==> src/rtl/decode_pkg.sv <==
// Shared decode definitions: opcode/Func values, ALU control encodings and the
// control bundle carried through the decode FIFO.
package decode_pkg;

  localparam logic [5:0] OP_RTYPE = 6'h00;
  localparam logic [5:0] OP_BEQ   = 6'h04;
  localparam logic [5:0] OP_ADDI  = 6'h08;
  localparam logic [5:0] OP_ADDIU = 6'h09;
  localparam logic [5:0] OP_SLTI  = 6'h0A;
  localparam logic [5:0] OP_SLTIU = 6'h0B;
  localparam logic [5:0] OP_ANDI  = 6'h0C;
  localparam logic [5:0] OP_ORI   = 6'h0D;
  localparam logic [5:0] OP_XORI  = 6'h0E;
  localparam logic [5:0] OP_LW    = 6'h23;
  localparam logic [5:0] OP_SW    = 6'h2B;

  localparam logic [5:0] FN_ADD  = 6'h20;
  localparam logic [5:0] FN_ADDU = 6'h21;
  localparam logic [5:0] FN_SUB  = 6'h22;
  localparam logic [5:0] FN_SUBU = 6'h23;
  localparam logic [5:0] FN_AND  = 6'h24;
  localparam logic [5:0] FN_OR   = 6'h25;
  localparam logic [5:0] FN_XOR  = 6'h26;
  localparam logic [5:0] FN_NOR  = 6'h27;
  localparam logic [5:0] FN_SLT  = 6'h2A;
  localparam logic [5:0] FN_SLTU = 6'h2B;

  localparam logic [3:0] ALU_ADD  = 4'b1010;
  localparam logic [3:0] ALU_ADDU = 4'b0010;
  localparam logic [3:0] ALU_SUB  = 4'b1110;
  localparam logic [3:0] ALU_SUBU = 4'b0110;
  localparam logic [3:0] ALU_AND  = 4'b0000;
  localparam logic [3:0] ALU_OR   = 4'b0001;
  localparam logic [3:0] ALU_XOR  = 4'b0011;
  localparam logic [3:0] ALU_NOR  = 4'b1100;
  localparam logic [3:0] ALU_SLT  = 4'b0101;
  localparam logic [3:0] ALU_SLTU = 4'b1111;

  // The raw 16-bit immediate plus an extension mode keeps the FIFO entry
  // independent of IMM_W; extension happens at the output.
  typedef struct packed {
    logic        reg_write;
    logic        reg_dst;
    logic        alu_src;
    logic        mem_read;
    logic        mem_write;
    logic        mem_to_reg;
    logic        branch;
    logic [3:0]  alu_cntl;
    logic [4:0]  rs;
    logic [4:0]  rt;
    logic [4:0]  rd;
    logic [15:0] imm;
    logic        imm_zext;
    logic        illegal;
  } ctrl_bundle_t;

endpackage

==> src/rtl/instr_decode_stage_if.sv <==
// Fetch/execute-facing handshake and decoded-bundle signals of the decode stage.
interface instr_decode_stage_if #(
  parameter int IMM_W     = 32,
  parameter int ILL_CNT_W = 8
);
  logic                 in_valid;
  logic                 in_ready;
  logic [31:0]          in_instr;
  logic                 out_valid;
  logic                 out_ready;
  logic                 RegWrite;
  logic                 RegDst;
  logic                 ALUSrc;
  logic                 MemRead;
  logic                 MemWrite;
  logic                 MemtoReg;
  logic                 Branch;
  logic [3:0]           ALUCntl;
  logic [4:0]           rs;
  logic [4:0]           rt;
  logic [4:0]           rd;
  logic [IMM_W-1:0]     imm;
  logic                 illegal;
  logic [ILL_CNT_W-1:0] ill_count;

  modport slave (
    input  in_valid, in_instr, out_ready,
    output in_ready, out_valid, RegWrite, RegDst, ALUSrc, MemRead, MemWrite,
           MemtoReg, Branch, ALUCntl, rs, rt, rd, imm, illegal, ill_count
  );

  modport master (
    output in_valid, in_instr, out_ready,
    input  in_ready, out_valid, RegWrite, RegDst, ALUSrc, MemRead, MemWrite,
           MemtoReg, Branch, ALUCntl, rs, rt, rd, imm, illegal, ill_count
  );
endinterface

==> src/rtl/instr_decode_stage_decoder.sv <==
// Combinational MIPS decoder: instruction word to ctrl_bundle_t.
// I-type decode is compiled in only when DECODE_ITYPE_EN is defined.
module instr_decoder
  import decode_pkg::*;
(
  input  logic [31:0]  instr_i,
  output ctrl_bundle_t bundle_o
);
  logic [5:0] op;
  logic [5:0] func;

  assign op   = instr_i[31:26];
  assign func = instr_i[5:0];

  always_comb begin
    bundle_o     = '0;
    bundle_o.rs  = instr_i[25:21];
    bundle_o.rt  = instr_i[20:16];
    bundle_o.rd  = instr_i[15:11];
    bundle_o.imm = instr_i[15:0];
    case (op)
      OP_RTYPE: begin
        bundle_o.reg_write = 1'b1;
        bundle_o.reg_dst   = 1'b1;
        case (func)
          FN_ADD:  bundle_o.alu_cntl = ALU_ADD;
          FN_ADDU: bundle_o.alu_cntl = ALU_ADDU;
          FN_SUB:  bundle_o.alu_cntl = ALU_SUB;
          FN_SUBU: bundle_o.alu_cntl = ALU_SUBU;
          FN_AND:  bundle_o.alu_cntl = ALU_AND;
          FN_OR:   bundle_o.alu_cntl = ALU_OR;
          FN_XOR:  bundle_o.alu_cntl = ALU_XOR;
          FN_NOR:  bundle_o.alu_cntl = ALU_NOR;
          FN_SLT:  bundle_o.alu_cntl = ALU_SLT;
          FN_SLTU: bundle_o.alu_cntl = ALU_SLTU;
          default: begin
            bundle_o.reg_write = 1'b0;
            bundle_o.reg_dst   = 1'b0;
            bundle_o.illegal   = 1'b1;
          end
        endcase
      end
`ifdef DECODE_ITYPE_EN
      OP_ADDI, OP_ADDIU, OP_SLTI, OP_SLTIU, OP_ANDI, OP_ORI, OP_XORI: begin
        bundle_o.reg_write = 1'b1;
        bundle_o.alu_src   = 1'b1;
        bundle_o.imm_zext  = (op == OP_ANDI) || (op == OP_ORI) || (op == OP_XORI);
        case (op)
          OP_ADDI:  bundle_o.alu_cntl = ALU_ADD;
          OP_ADDIU: bundle_o.alu_cntl = ALU_ADDU;
          OP_SLTI:  bundle_o.alu_cntl = ALU_SLT;
          OP_SLTIU: bundle_o.alu_cntl = ALU_SLTU;
          OP_ANDI:  bundle_o.alu_cntl = ALU_AND;
          OP_ORI:   bundle_o.alu_cntl = ALU_OR;
          default:  bundle_o.alu_cntl = ALU_XOR;
        endcase
      end
      OP_LW: begin
        bundle_o.alu_cntl   = ALU_ADDU;
        bundle_o.alu_src    = 1'b1;
        bundle_o.mem_read   = 1'b1;
        bundle_o.mem_to_reg = 1'b1;
        bundle_o.reg_write  = 1'b1;
      end
      OP_SW: begin
        bundle_o.alu_cntl  = ALU_ADDU;
        bundle_o.alu_src   = 1'b1;
        bundle_o.mem_write = 1'b1;
      end
      OP_BEQ: begin
        bundle_o.alu_cntl = ALU_SUB;
        bundle_o.branch   = 1'b1;
      end
`endif
      default: bundle_o.illegal = 1'b1;
    endcase
  end
endmodule

==> src/rtl/instr_decode_stage.sv <==
// Registered decode stage: decoder feeding a 2-entry valid/ready FIFO plus a
// saturating illegal-instruction counter. Optional I-type decode: DECODE_ITYPE_EN.
module instr_decode_stage
  import decode_pkg::*;
#(
  parameter int IMM_W     = 32,
  parameter int ILL_CNT_W = 8
) (
  input  logic                 clk,
  input  logic                 reset,
  input  logic                 flush,
  instr_decode_stage_if.slave  bus
);
  ctrl_bundle_t         dec_b;
  ctrl_bundle_t         head_b;
  ctrl_bundle_t         mem_q [2];
  logic                 wr_ptr_q, wr_ptr_d;
  logic                 rd_ptr_q, rd_ptr_d;
  logic [1:0]           count_q, count_d;
  logic [ILL_CNT_W-1:0] ill_cnt_q, ill_cnt_d;
  logic                 push;
  logic                 pop;

  instr_decoder u_decoder (
    .instr_i  (bus.in_instr),
    .bundle_o (dec_b)
  );

  assign bus.in_ready  = (count_q != 2'd2) && !flush;
  assign bus.out_valid = (count_q != 2'd0);
  assign push          = bus.in_valid && bus.in_ready;
  assign pop           = bus.out_valid && bus.out_ready;

  always_comb begin
    wr_ptr_d  = wr_ptr_q;
    rd_ptr_d  = rd_ptr_q;
    count_d   = count_q;
    ill_cnt_d = ill_cnt_q;
    if (flush) begin
      wr_ptr_d = 1'b0;
      rd_ptr_d = 1'b0;
      count_d  = 2'd0;
    end else begin
      if (push) wr_ptr_d = ~wr_ptr_q;
      if (pop)  rd_ptr_d = ~rd_ptr_q;
      count_d = count_q + 2'(push) - 2'(pop);
    end
    // push already excludes flush cycles, so flushed illegals are still counted once accepted
    if (push && dec_b.illegal && (ill_cnt_q != '1))
      ill_cnt_d = ill_cnt_q + ILL_CNT_W'(1);
  end

  always_ff @(posedge clk or posedge reset) begin
    if (reset) begin
      wr_ptr_q  <= 1'b0;
      rd_ptr_q  <= 1'b0;
      count_q   <= 2'd0;
      ill_cnt_q <= '0;
    end else begin
      wr_ptr_q  <= wr_ptr_d;
      rd_ptr_q  <= rd_ptr_d;
      count_q   <= count_d;
      ill_cnt_q <= ill_cnt_d;
    end
  end

  for (genvar gi = 0; gi < 2; gi++) begin : g_entry
    always_ff @(posedge clk or posedge reset) begin
      if (reset)
        mem_q[gi] <= '0;
      else if (push && (wr_ptr_q == 1'(gi)))
        mem_q[gi] <= dec_b;
    end
  end

  assign head_b        = mem_q[rd_ptr_q];
  assign bus.RegWrite  = head_b.reg_write;
  assign bus.RegDst    = head_b.reg_dst;
  assign bus.ALUSrc    = head_b.alu_src;
  assign bus.MemRead   = head_b.mem_read;
  assign bus.MemWrite  = head_b.mem_write;
  assign bus.MemtoReg  = head_b.mem_to_reg;
  assign bus.Branch    = head_b.branch;
  assign bus.ALUCntl   = head_b.alu_cntl;
  assign bus.rs        = head_b.rs;
  assign bus.rt        = head_b.rt;
  assign bus.rd        = head_b.rd;
  assign bus.illegal   = head_b.illegal;
  assign bus.ill_count = ill_cnt_q;

  if (IMM_W > 16) begin : g_imm_ext
    assign bus.imm = {{(IMM_W-16){head_b.imm_zext ? 1'b0 : head_b.imm[15]}}, head_b.imm};
  end else begin : g_imm_raw
    assign bus.imm = head_b.imm;
  end
endmodule

==> src/flat_wrapper.sv <==
// flat-port wrapper written by rule: the top's interface ports become plain ports
module instr_decode_stage_flat import decode_pkg::*;
#(
  parameter int IMM_W     = 32,
  parameter int ILL_CNT_W = 8
)
  (clk, reset, flush, bus_in_valid, bus_in_instr, bus_out_ready, bus_in_ready, bus_out_valid, bus_RegWrite, bus_RegDst, bus_ALUSrc, bus_MemRead, bus_MemWrite, bus_MemtoReg, bus_Branch, bus_ALUCntl, bus_rs, bus_rt, bus_rd, bus_imm, bus_illegal, bus_ill_count);
  instr_decode_stage_if #(.IMM_W(IMM_W), .ILL_CNT_W(ILL_CNT_W)) bus_i ();
  input  logic clk;
  input  logic reset;
  input  logic flush;
  input wire logic [$bits(bus_i.in_valid)-1:0] bus_in_valid;
  input wire logic [$bits(bus_i.in_instr)-1:0] bus_in_instr;
  input wire logic [$bits(bus_i.out_ready)-1:0] bus_out_ready;
  output wire logic [$bits(bus_i.in_ready)-1:0] bus_in_ready;
  output wire logic [$bits(bus_i.out_valid)-1:0] bus_out_valid;
  output wire logic [$bits(bus_i.RegWrite)-1:0] bus_RegWrite;
  output wire logic [$bits(bus_i.RegDst)-1:0] bus_RegDst;
  output wire logic [$bits(bus_i.ALUSrc)-1:0] bus_ALUSrc;
  output wire logic [$bits(bus_i.MemRead)-1:0] bus_MemRead;
  output wire logic [$bits(bus_i.MemWrite)-1:0] bus_MemWrite;
  output wire logic [$bits(bus_i.MemtoReg)-1:0] bus_MemtoReg;
  output wire logic [$bits(bus_i.Branch)-1:0] bus_Branch;
  output wire logic [$bits(bus_i.ALUCntl)-1:0] bus_ALUCntl;
  output wire logic [$bits(bus_i.rs)-1:0] bus_rs;
  output wire logic [$bits(bus_i.rt)-1:0] bus_rt;
  output wire logic [$bits(bus_i.rd)-1:0] bus_rd;
  output wire logic [$bits(bus_i.imm)-1:0] bus_imm;
  output wire logic [$bits(bus_i.illegal)-1:0] bus_illegal;
  output wire logic [$bits(bus_i.ill_count)-1:0] bus_ill_count;
  assign bus_i.in_valid = bus_in_valid;
  assign bus_i.in_instr = bus_in_instr;
  assign bus_i.out_ready = bus_out_ready;
  assign bus_in_ready = bus_i.in_ready;
  assign bus_out_valid = bus_i.out_valid;
  assign bus_RegWrite = bus_i.RegWrite;
  assign bus_RegDst = bus_i.RegDst;
  assign bus_ALUSrc = bus_i.ALUSrc;
  assign bus_MemRead = bus_i.MemRead;
  assign bus_MemWrite = bus_i.MemWrite;
  assign bus_MemtoReg = bus_i.MemtoReg;
  assign bus_Branch = bus_i.Branch;
  assign bus_ALUCntl = bus_i.ALUCntl;
  assign bus_rs = bus_i.rs;
  assign bus_rt = bus_i.rt;
  assign bus_rd = bus_i.rd;
  assign bus_imm = bus_i.imm;
  assign bus_illegal = bus_i.illegal;
  assign bus_ill_count = bus_i.ill_count;
  instr_decode_stage #(.IMM_W(IMM_W), .ILL_CNT_W(ILL_CNT_W)) u_core (.clk(clk), .reset(reset), .flush(flush), .bus(bus_i));
endmodule
==> config.mk <==
export PLATFORM = asap7
export DESIGN_NAME = instr_decode_stage_flat
export DESIGN_NICKNAME = d
export VERILOG_FILES = /design/src/rtl/decode_pkg.sv /design/src/rtl/instr_decode_stage_if.sv /design/src/rtl/instr_decode_stage_decoder.sv /design/src/rtl/instr_decode_stage.sv /design/src/flat_wrapper.sv
export SDC_FILE = /design/constraint.sdc
export NUM_CORES = 1
export LEC_CHECK = 0
export ABC_AREA = 0
export BUFFER_PORTS_ARGS = -buffer_cell BUFx2_ASAP7_75t_R
export CAP_MARGIN = 20
export CORE_UTILIZATION = 30
export CORNER = TC
export DETAILED_ROUTE_END_ITERATION = 12
export GPL_TIMING_DRIVEN = 1
export PLACE_DENSITY = 0.52
export SKIP_LAST_GASP = 1
export SLEW_MARGIN = 20
export SYNTH_ARGS = -nofsm -noshare
export SYNTH_HDL_FRONTEND = slang
export SYNTH_SLANG_ARGS = --single-unit
==> constraint.sdc <==
# times in ps, capacitances in fF
create_clock -name clk -period 310 [get_ports clk]
set_input_delay 93 -clock clk [delete_from_list [all_inputs] [get_ports clk]]
set_output_delay 93 -clock clk [all_outputs]
set_load 0.5 [all_outputs]
==> results of run 1 <==
==> sequential cells by signal, summed over array words and instances (netlist names) <==
signal and cells:
u_core.rd_ptr_q 1, u_core.bus.ill_count 8, u_core.mem_q 64, u_core.count_q 2, u_core.wr_ptr_q 1
==> layer usage <==
metal	wire length [um]	GRT usage, %	share of wire (%)
M3	652	12.1	47
M5	63	2.71	4.5
M6	0	0	0
M7	0	0	0
M2	562	14.4	40
M4	118	2.06	8.4
==> path summary, 6_finish.rpt <==
kind                                         from               end  slack (ps)  depth (start not counted)
worst max register to register  u_core.count_q[0]  u_core.mem_q[67]          30                          6
worst min register to register   u_core.mem_q[42]  u_core.mem_q[42]          56                          1
worst max-delay path              u_core.rd_ptr_q         bus_rd[1]         -33                          6
worst min-delay path                        reset  u_core.mem_q[57]          44                          2
min in group clk                  bus_in_instr[9]  u_core.mem_q[55]          49                          2
max in group asynchronous                   reset  u_core.mem_q[61]         176                          3
==> logic make-up (layout without fill, tap and decap cells) <==
group	count (synthesis)	after routing
buffers and inverters	109	208
flip-flops	76	76
XOR/XNOR	5	5
other	2	81
AO/OA/AOI/OAI	148	151
AND/OR/NAND/NOR	98	98
==> timing repair <==
item / in CTS / in global routing
cloned: 4 / 3
gates resized for setup: 45 / 23
setup buffers: 4 / 5
pin swaps: 1 / 6
endpoints found under the setup margin: 55 / 55
==> placed cells by master, fill, tap and decap left out, types with 7 or more instances in the layout <==
| cell | synthesis | final |
|---|---|---|
| BUFx2 | 51 | 66 |
| NAND2x2 | 0 | 17 |
| BUFx3 | 0 | 55 |
| NAND2x1 | 66 | 49 |
| TIEHIx1 | 1 | 76 |
| AO21x1 | 38 | 38 |
| BUFx6f | 2 | 9 |
| OA21x2 | 93 | 96 |
| BUFx4 | 0 | 9 |
| DFFASRHQNx1 | 76 | 76 |
| OAI21x1 | 7 | 7 |
| INVx1 | 54 | 53 |
==> cells in the mapped netlist <==
master,instances
OA211x2,4
OR5x2,1
OR5x1,1
AND4x2,1
OR3x1,5
AND3x1,4
AND5x1,1
OAI21x1,7
INVx1,54
AOI21x1,6
XNOR2x1,3
DFFASRHQNx1,76
XOR2x2,1
BUFx6f,2
TIEHIx1,1
NAND2x1,66
OR4x1,4
TIELOx1,1
AND2x2,6
AND2x4,1
AND3x2,1
OA21x2,93
INVx2,2
BUFx2,51
NAND3x1,1
XNOR2x2,1
AO21x1,38
NOR2x1,6
==> cell type report <==
cell class / instances / area, sq um / area share [%]
Timing Repair Buffer: 136 / 12.6 / 16.1
Tap cell: 104 / 3.03 / 3.89
Clock inverter: 3 / 0.233 / 0.299
Multi-Input combinational cell: 254 / 25.9 / 33.1
Inverter: 56 / 2.49 / 3.20
Sequential cell: 76 / 28.8 / 36.9
Clock buffer: 13 / 1.44 / 1.85
Tie cell: 81 / 3.54 / 4.54
==> report_power, final <==
group	switching, mW	total, mW	internal (mW)
registers	0.0433	0.393	0.350
clock network	0.101	0.188	0.0867
logic	0.164	0.398	0.234
==> qor.csv, run 1 <==
metric,value,unit
overall global routing resource usage,6.35,%
xor-xnor portion of the synthesized cell area,1.41,%
Non-Filler Instances,723,
Max H-tree Level,3,
Initial Utilization,30.3,%
PnR Total Power,979,uW
post-synthesis simple-gate area fraction,14.9,%
Max clock buf depth,2,
Final Hold Fails,0,
Final period util,111,%
number of buffers inserted by hold repair at cts,0,
"Cell Chain, Critical Path",BUFx6f -> BUFx12f -> BUFx12f -> NAND2x2 -> OA21x2 -> BUFx3,
WHS,43.7,ps
cell taking the most area after synthesis,DFFASRHQNx1,
"Avg Cell Area, Syn",0.137,sq um
DIE AREA,260,sq um
gr ovfl total,0,
largest net degree at the start of global routing,43,
Setup TNS,-1529,ps
Syn-to-layout area delta,30.1,%
Die Ht,16.1,um
average wire per standard cell,1.93,um
unrepaired setup endpoints after global routing,yes,
Placer Congestion,0.537,
Final Skew,3.82,ps
"CTS clk-pin slew, worst paths",23,ps
Initial DRC Count,126,
adder-cell share of the synthesized area,0,%
Slew Limit Fails,0,
post-synthesis sequential area ratio,48.1,%
top cell type's share of synthesized area,48.1,%
compound-gate portion of the synthesized area,24.7,%
first-pass GRT wire length,2130,um
Critical Path AT,250,ps
vias in the first global route,4221,
via count,4448,
library cells used by synthesis,28,
Num CTS Buffers,9,
Pwr Density,12600,nW/um^2
"delay-heaviest family, CP",buffers and inverters,
# diodes,0,
largest family of logic cells by synthesized area,compound AO/OA/AOI/OAI gates,
max incr delay on CP,63,ps
Filler cells,1001,
Worst-Margin Slew,94.9,ps
crit path launch type,flip-flop,
Post-route DRC,0,
crit path buf inv count,4,
Pleak,59.6,nW
Yosys warnings,1,
Max rail drop VDD,3.08,mV
dpl hpwl,924,um
drt pass-1 iters,4,
Crit Path Category,reg2out,
Synth area leaders,"DFFASRHQNx1 (48%), OA21x2 (16%), NAND2x1 (9.6%), BUFx2 (6.2%), AO21x1 (5.5%)",
port bufs,100,
post-placement setup slack,-8.65,ps
Root Driver,BUFx4,
final wirelength,1400,um
area of the core,198,sq um
I/O Pins,106,
post-synthesis cell area,59.9,sq um
Hold Crit Class,in2async,
cell count after synthesis,438,
post-route antenna net violation count,0,
Row Count,52,
cell area after layout,78.0,sq um
placed cell count,691,
relative slew slack,70.3,%
latest clock arrival within the worst-skew pair,63,ps
Crit. End Element,output port,
fraction of layout cells with a size suffix above 1,45.9,%
Total Nets Final,651,
"flops & latches, synth",76,
setup violators final,54,
clock tree sinks,76,
CP Data Required Time,217,ps
"critical path fanouts, max",6,
outcome,"complete, but fails checks",
final core utilization,39.4,%
Highest Clock Rate,2910,MHz
cell with the largest stage delay on the worst path,DFFASRHQNx1,
failing checks,setup timing,
"Cell Area, Placed",72.1,sq um
max-cap check violation count,0,
Final min period,343,ps
Die Wd,16.1,um
CTS tree,done,
Vias per Instance,6.15,
crit-path most repeated cell,BUFx12f,
Setup WS post-layout,-33.1,ps
(Power assumes the default switching activity.)
==> inputs of run 2 (changes only) <==
--- a/config.mk
+++ b/config.mk
@@ -6,7 +6,7 @@
 export NUM_CORES = 1
 export LEC_CHECK = 0
 export ABC_AREA = 0
-export BUFFER_PORTS_ARGS = -buffer_cell BUFx2_ASAP7_75t_R
+export BUFFER_PORTS_ARGS = -buffer_cell BUFx4_ASAP7_75t_R
 export CAP_MARGIN = 20
 export CORE_UTILIZATION = 30
 export CORNER = TC
==> run 2 against run 1 <==
Highest routed layer unchanged. Critical path type unchanged. Power rose by 0.99%. Clock skew decreased by 0.29 ps. Die area is the same. The flow still finishes with violations (setup timing). Cell count is 0.97% lower. Sequential cell count is the same. Largest cell class unchanged.
==> qor.csv, run 2 (synthesized netlist as in run 1, its figures left out) <==
metric,value,unit,change
overall global routing resource usage,6.41,%,+0.063 points
crit path buf inv count,3,,-1
Root Driver,BUFx4,,
DIE AREA,260,sq um,unchanged
Hold Crit Class,in2async,,
unrepaired setup endpoints after global routing,yes,,
post-placement setup slack,-17.5,ps,-8.87 ps
WHS,40.4,ps,-3.27 ps
gr ovfl total,0,,unchanged
M3 wire length,622,um,-4.6%
dpl hpwl,944,um,+2.1%
Initial DRC Count,62,,-51%
Syn-to-layout area delta,30.9,%,
Num CTS Buffers,9,,unchanged
Pwr Density,12600,nW/um^2,+0.38%
Die Wd,16.1,um,unchanged
cell area after layout,78.5,sq um,+0.62%
Highest Clock Rate,2870,MHz,-1.5%
"critical path fanouts, max",8,,+2
first-pass GRT wire length,2150,um,+1.0%
final wirelength,1350,um,-3.4%
Slew Limit Fails,0,,unchanged
outcome,"complete, but fails checks",,
Largest register FFs,64,,unchanged
Vias per Instance,6.08,,-1.2%
latest clock arrival within the worst-skew pair,63,ps,about the same
Worst Reg-to-Reg Cells,6,,unchanged
Final period util,112,%,+1.6 points
crit path launch type,flip-flop,,
Final Hold Fails,0,,unchanged
max incr delay on CP,72,ps,+9 ps
Final Skew,3.52,ps,-0.295 ps
average wire per standard cell,1.88,um,-2.5%
Crit Path Category,reg2out,,
via count,4354,,-2.1%
CTS tree,done,,
area of the core,198,sq um,unchanged
I/O Pins,106,,unchanged
Total Nets Final,644,,-1.1%
port bufs,100,,unchanged
Pleak,60.6,nW,+1.6%
"most common cell after layout, fill and taps aside",BUFx4,,
Max H-tree Level,3,,unchanged
post-route antenna net violation count,0,,unchanged
clock tree sinks,76,,unchanged
M2 WL,564,um,+0.36%
"Cell Area, Placed",75.1,sq um,+4.1%
cell with the largest stage delay on the worst path,DFFASRHQNx1,,
PnR Total Power,989,uW,+0.99%
Max rail drop VDD,2.68,mV,-13%
Placer Congestion,0.542,,+0.95%
WP depth,5,,-1
max-cap check violation count,0,,unchanged
Crit. End Element,output port,,
vias in the first global route,4227,,+0.14%
Die Ht,16.1,um,unchanged
WL M4,107,um,-9.3%
Setup WS post-layout,-38.2,ps,-5.11 ps
fraction of layout cells with a size suffix above 1,43.1,%,-2.7 points
Initial Utilization,30.3,%,unchanged
"Cell Chain, Critical Path",BUFx6f -> BUFx12f -> NAND2x2 -> OA21x2 -> BUFx4,,
Final min period,348,ps,+5.11 ps
"delay-heaviest family, CP",buffers and inverters,,
setup violators final,54,,unchanged
r2r setup slk,24,ps,-6 ps
CP Data Required Time,217,ps,about the same
most frequent cells in the layout,"BUFx4 (106), OA21x2 (96), DFFASRHQNx1 (76), TIEHIx1 (76), NAND2x1 (62)",,
failing checks,setup timing,,
# diodes,0,,unchanged
Critical Path AT,255,ps,+5 ps
largest net degree at the start of global routing,40,,-7.0%
relative slew slack,71.3,%,+0.92 points
Worst-Margin Slew,91.9,ps,-2.96 ps
Row Count,52,,unchanged
drt pass-1 iters,3,,-1
Setup TNS,-1738,ps,-209 ps
Largest Register,u_core.mem_q,,
Post-route DRC,0,,unchanged
Max clock buf depth,2,,unchanged
"CTS clk-pin slew, worst paths",24,ps,about the same
-- run 2: worst register-to-register path, stage by stage (launching register included) --
cell	delay [ps]
DFFASRHQNx1	65
BUFx3	26
BUFx3	19
OA211x2	43
NAND2x1	24
BUFx6f	35
OA21x2	57
-- run 2: path summary, 6_finish.rpt --
kind / start / endpoint
min in group clk: u_core.mem_q[42] / u_core.mem_q[42]
setup / recovery: u_core.rd_ptr_q / bus_rd[0]
max in group asynchronous: reset / u_core.mem_q[8]
setup reg to reg: u_core.count_q[1] / u_core.mem_q[69]
hold / removal: reset / u_core.mem_q[57]
hold reg to reg: u_core.mem_q[42] / u_core.mem_q[42]
-- run 2: per-layer routing --
metal	global-route usage (%)	vias to the layer above	share of wire [%]
M7	0	-	0
M6	0	0	0
M5	2.54	0	4.1
M4	2.34	61	7.9
M3	11.8	218	46
M2	14.9	2428	42
M1	-	1647	-
-- run 2: layout make-up --
cell class                 instances  area (sq um)
inverter                          56          2.49
tap                              104          3.03
sequential                        76          28.8
timing repair buffer             129          13.8
clock buffer                      13          1.44
fill                            1015           119
multi-input combinational        254          25.1
tie                               81          3.54
clock inverter                     3         0.233
-- run 2: metrics by stage --
stage,cells,util [%]
floorplan,517,-
global placement,692,37.9
detailed placement,692,37.9
CTS,715,39.4
global route,716,39.7
finish,716,39.7
-- run 2: where the power goes --
group | switching, mW | internal (mW)
combinational | 0.158 | 0.252
sequential | 0.0403 | 0.350
clock | 0.102 | 0.0867
total | 0.301 | 0.688
-- run 2: repair_timing --
item / 4_1_cts / 5_1_grt
setup buffers: 4 / 0
resized for setup: 12 / 10
pin swaps: 0 / 1
cloned: 3 / 1
hold buffers: 0 / 0
endpoints found under the setup margin: 55 / 55
==> inputs of run 3 (changes only) <==
--- a/config.mk
+++ b/config.mk
@@ -6,13 +6,13 @@
 export NUM_CORES = 1
 export LEC_CHECK = 0
 export ABC_AREA = 0
-export BUFFER_PORTS_ARGS = -buffer_cell BUFx4_ASAP7_75t_R
 export CAP_MARGIN = 20
 export CORE_UTILIZATION = 30
 export CORNER = TC
 export DETAILED_ROUTE_END_ITERATION = 12
+export DONT_BUFFER_PORTS = 1
 export GPL_TIMING_DRIVEN = 1
-export PLACE_DENSITY = 0.52
+export PLACE_DENSITY = 0.47
 export SKIP_LAST_GASP = 1
 export SLEW_MARGIN = 20
 export SYNTH_ARGS = -nofsm -noshare
==> run 3 against run 2 <==
The run still ends with setup timing unresolved. Via count is 8.3% lower. Count of clock-buffer cells in the layout unchanged. Combinational power down 25%. Clock skew grew 0.90 ps. Wire length up 0.15%. Design area down 9.8%. Utilization down 3.9 points. Hold slack worse by 10 ps. Cell count fell by 14%. Power down 6.5%. Critical path depth unchanged. Sequential cell count unchanged.
==> qor.csv, run 3 (synthesized netlist as in run 1, its figures left out) <==
metric,value,unit,change
outcome,"complete, but fails checks",,
failing checks,setup timing,,
Largest register FFs,64,,unchanged
crit path launch type,flip-flop,,
Highest Clock Rate,3010,MHz,+4.8%
final core utilization,35.8,%,-3.9 points
Slew Limit Fails,0,,unchanged
gr ovfl total,0,,unchanged
via count,3993,,-8.3%
register area,28.8,sq um,unchanged
Final min period,332,ps,-15.8 ps
Die Ht,16.1,um,unchanged
most frequent cells in the layout,"OA21x2 (93), DFFASRHQNx1 (76), TIEHIx1 (76), INVx1 (53), AO21x1 (38)",,
Pleak,52.2,nW,-14%
vias in the first global route,3632,,-14%
Syn-to-layout area delta,18.1,%,
number of buffers inserted by hold repair at cts,0,,unchanged
dpl hpwl,850,um,-10%
Max rail drop VDD,2.93,mV,+9.2%
"Cell Area, Placed",64.0,sq um,-15%
Final period util,107,%,-5.1 points
Hold Crit Class,in2reg,,
Final Hold Fails,0,,unchanged
post-placement setup slack,10.7,ps,+28.3 ps
Num CTS Buffers,9,,unchanged
cell area after layout,70.8,sq um,-9.8%
max incr delay on CP,64,ps,-8 ps
DIE AREA,260,sq um,unchanged
latest clock arrival within the worst-skew pair,65,ps,+2 ps
cell with the largest stage delay on the worst path,DFFASRHQNx1,,
average wire per standard cell,2.20,um,+17%
area of the core,198,sq um,unchanged
relative slew slack,49.6,%,-22 points
largest net degree at the start of global routing,77,,+93%
Critical Path AT,239,ps,-16 ps
Die Wd,16.1,um,unchanged
"Cell Chain, Critical Path",BUFx3 -> BUFx6f -> BUFx12f -> NAND2x2 -> OA21x2,,
"most common cell after layout, fill and taps aside",OA21x2,,
Worst-Margin Slew,161,ps,+69.3 ps
drt pass-1 iters,4,,+1
# diodes,0,,unchanged
Total Nets Final,543,,-16%
port bufs,0,,-100%
Crit. End Element,output port,,
multi-input logic area,26.2,sq um,+4.6%
overall global routing resource usage,6.35,%,-0.056 points
Final Skew,4.43,ps,+0.903 ps
Pwr Density,13100,nW/um^2,+3.7%
Setup WS post-layout,-22.4,ps,+15.8 ps
clock tree sinks,76,,unchanged
post-route antenna net violation count,0,,unchanged
fraction of layout cells with a size suffix above 1,36.8,%,-6.3 points
Vias per Instance,6.49,,+6.8%
setup violators final,54,,unchanged
Max H-tree Level,3,,unchanged
first-pass GRT wire length,2020,um,-5.8%
Row Count,52,,unchanged
Crit Path Category,reg2out,,
"CTS clk-pin slew, worst paths",27,ps,+3 ps
I/O Pins,106,,unchanged
Largest Register,u_core.mem_q,,
Initial Utilization,30.3,%,unchanged
CTS tree,done,,
Filler cells,986,,-2.9%
Post-route DRC,0,,unchanged
unrepaired setup endpoints after global routing,yes,,
CP Data Required Time,217,ps,about the same
max-cap check violation count,0,,unchanged
"critical path fanouts, max",6,,-2
Root Driver,BUFx4,,
Max clock buf depth,2,,unchanged
Placer Congestion,0.529,,-2.5%
final wirelength,1350,um,+0.15%
Initial DRC Count,79,,+27%
==> run 3: cell count changes in the layout (fill, tap and decap cells not counted), moves of 3 or more <==
| cell | previous run | this run |
|---|---|---|
| BUFx4f | 3 | 0 |
| BUFx6f | 9 | 6 |
| NAND2x2 | 4 | 29 |
| BUFx3 | 17 | 14 |
| BUFx4 | 106 | 11 |
| NAND2x1 | 62 | 37 |
| BUFx12f | 3 | 9 |
| OA21x2 | 96 | 93 |
==> run 3: final cells by class <==
type                       count  area share (%)
clock buffer                  13            2.41
clock inverter                 3           0.412
inverter                      56            3.52
multi-input combinational    251            37.1
sequential                    76            40.7
tap                          104            4.28
tie                           81            5.01
timing repair buffer          31            6.59
==> run 3: timing repair <==
item | in CTS | in global routing
resized for setup | 34 | 20
endpoints found under the setup margin | 53 | 54
setup buffers | 8 | 2
pin swaps | 7 | 5
cloned | 5 | 1
==> run 3: worst paths after layout <==
check	startpoint	end	slack [ps]	cells past startpoint
min in group asynchronous	reset	u_core.mem_q[16]	37	2
max in group asynchronous	reset	u_core.mem_q[74]	221	2
max reg2reg	u_core.count_q[0]	u_core.mem_q[52]	27	6
min	bus_in_instr[12]	u_core.mem_q[58]	30	1
min reg2reg	u_core.mem_q[42]	u_core.mem_q[42]	57	1
max	u_core.rd_ptr_q	bus_rs[2]	-22	5
==> run 3: stage by stage <==
step | total power, mW | setup TNS (ps) | hold WS [ps] | std cells
floorplan | 0.668 | 0 | 55.0 | 517
global placement | 0.678 | 0 | 57.1 | 583
detailed placement | 0.680 | 0 | 57.5 | 583
CTS | 0.922 | -928 | 27.5 | 612
global route | 0.960 | -1614 | 24.1 | 615
finish | 0.925 | -992 | 29.9 | 615
==> run 3: critical path: cells and delay by family, from the launching register on <==
| kind | cells | cell delay, ps |
|---|---|---|
| AO/OA/AOI/OAI | 1 | 24 |
| buffers and inverters | 3 | 66 |
| flip-flops | 1 | 64 |
| AND/OR/NAND/NOR | 1 | 13 |
==> run 3: routing by layer <==
metal	GRT usage (%)	wire [um]
M5	2.59	63
M2	13.2	504
M7	0	0
M3	12.1	642
M4	3.44	141
M6	0	0
==> run 3: power by group <==
group	switching, mW	leakage, nW	internal (mW)
registers	0.0469	13.8	0.350
clock network	0.110	2.59	0.109
logic	0.138	35.7	0.171
total	0.295	52.2	0.630
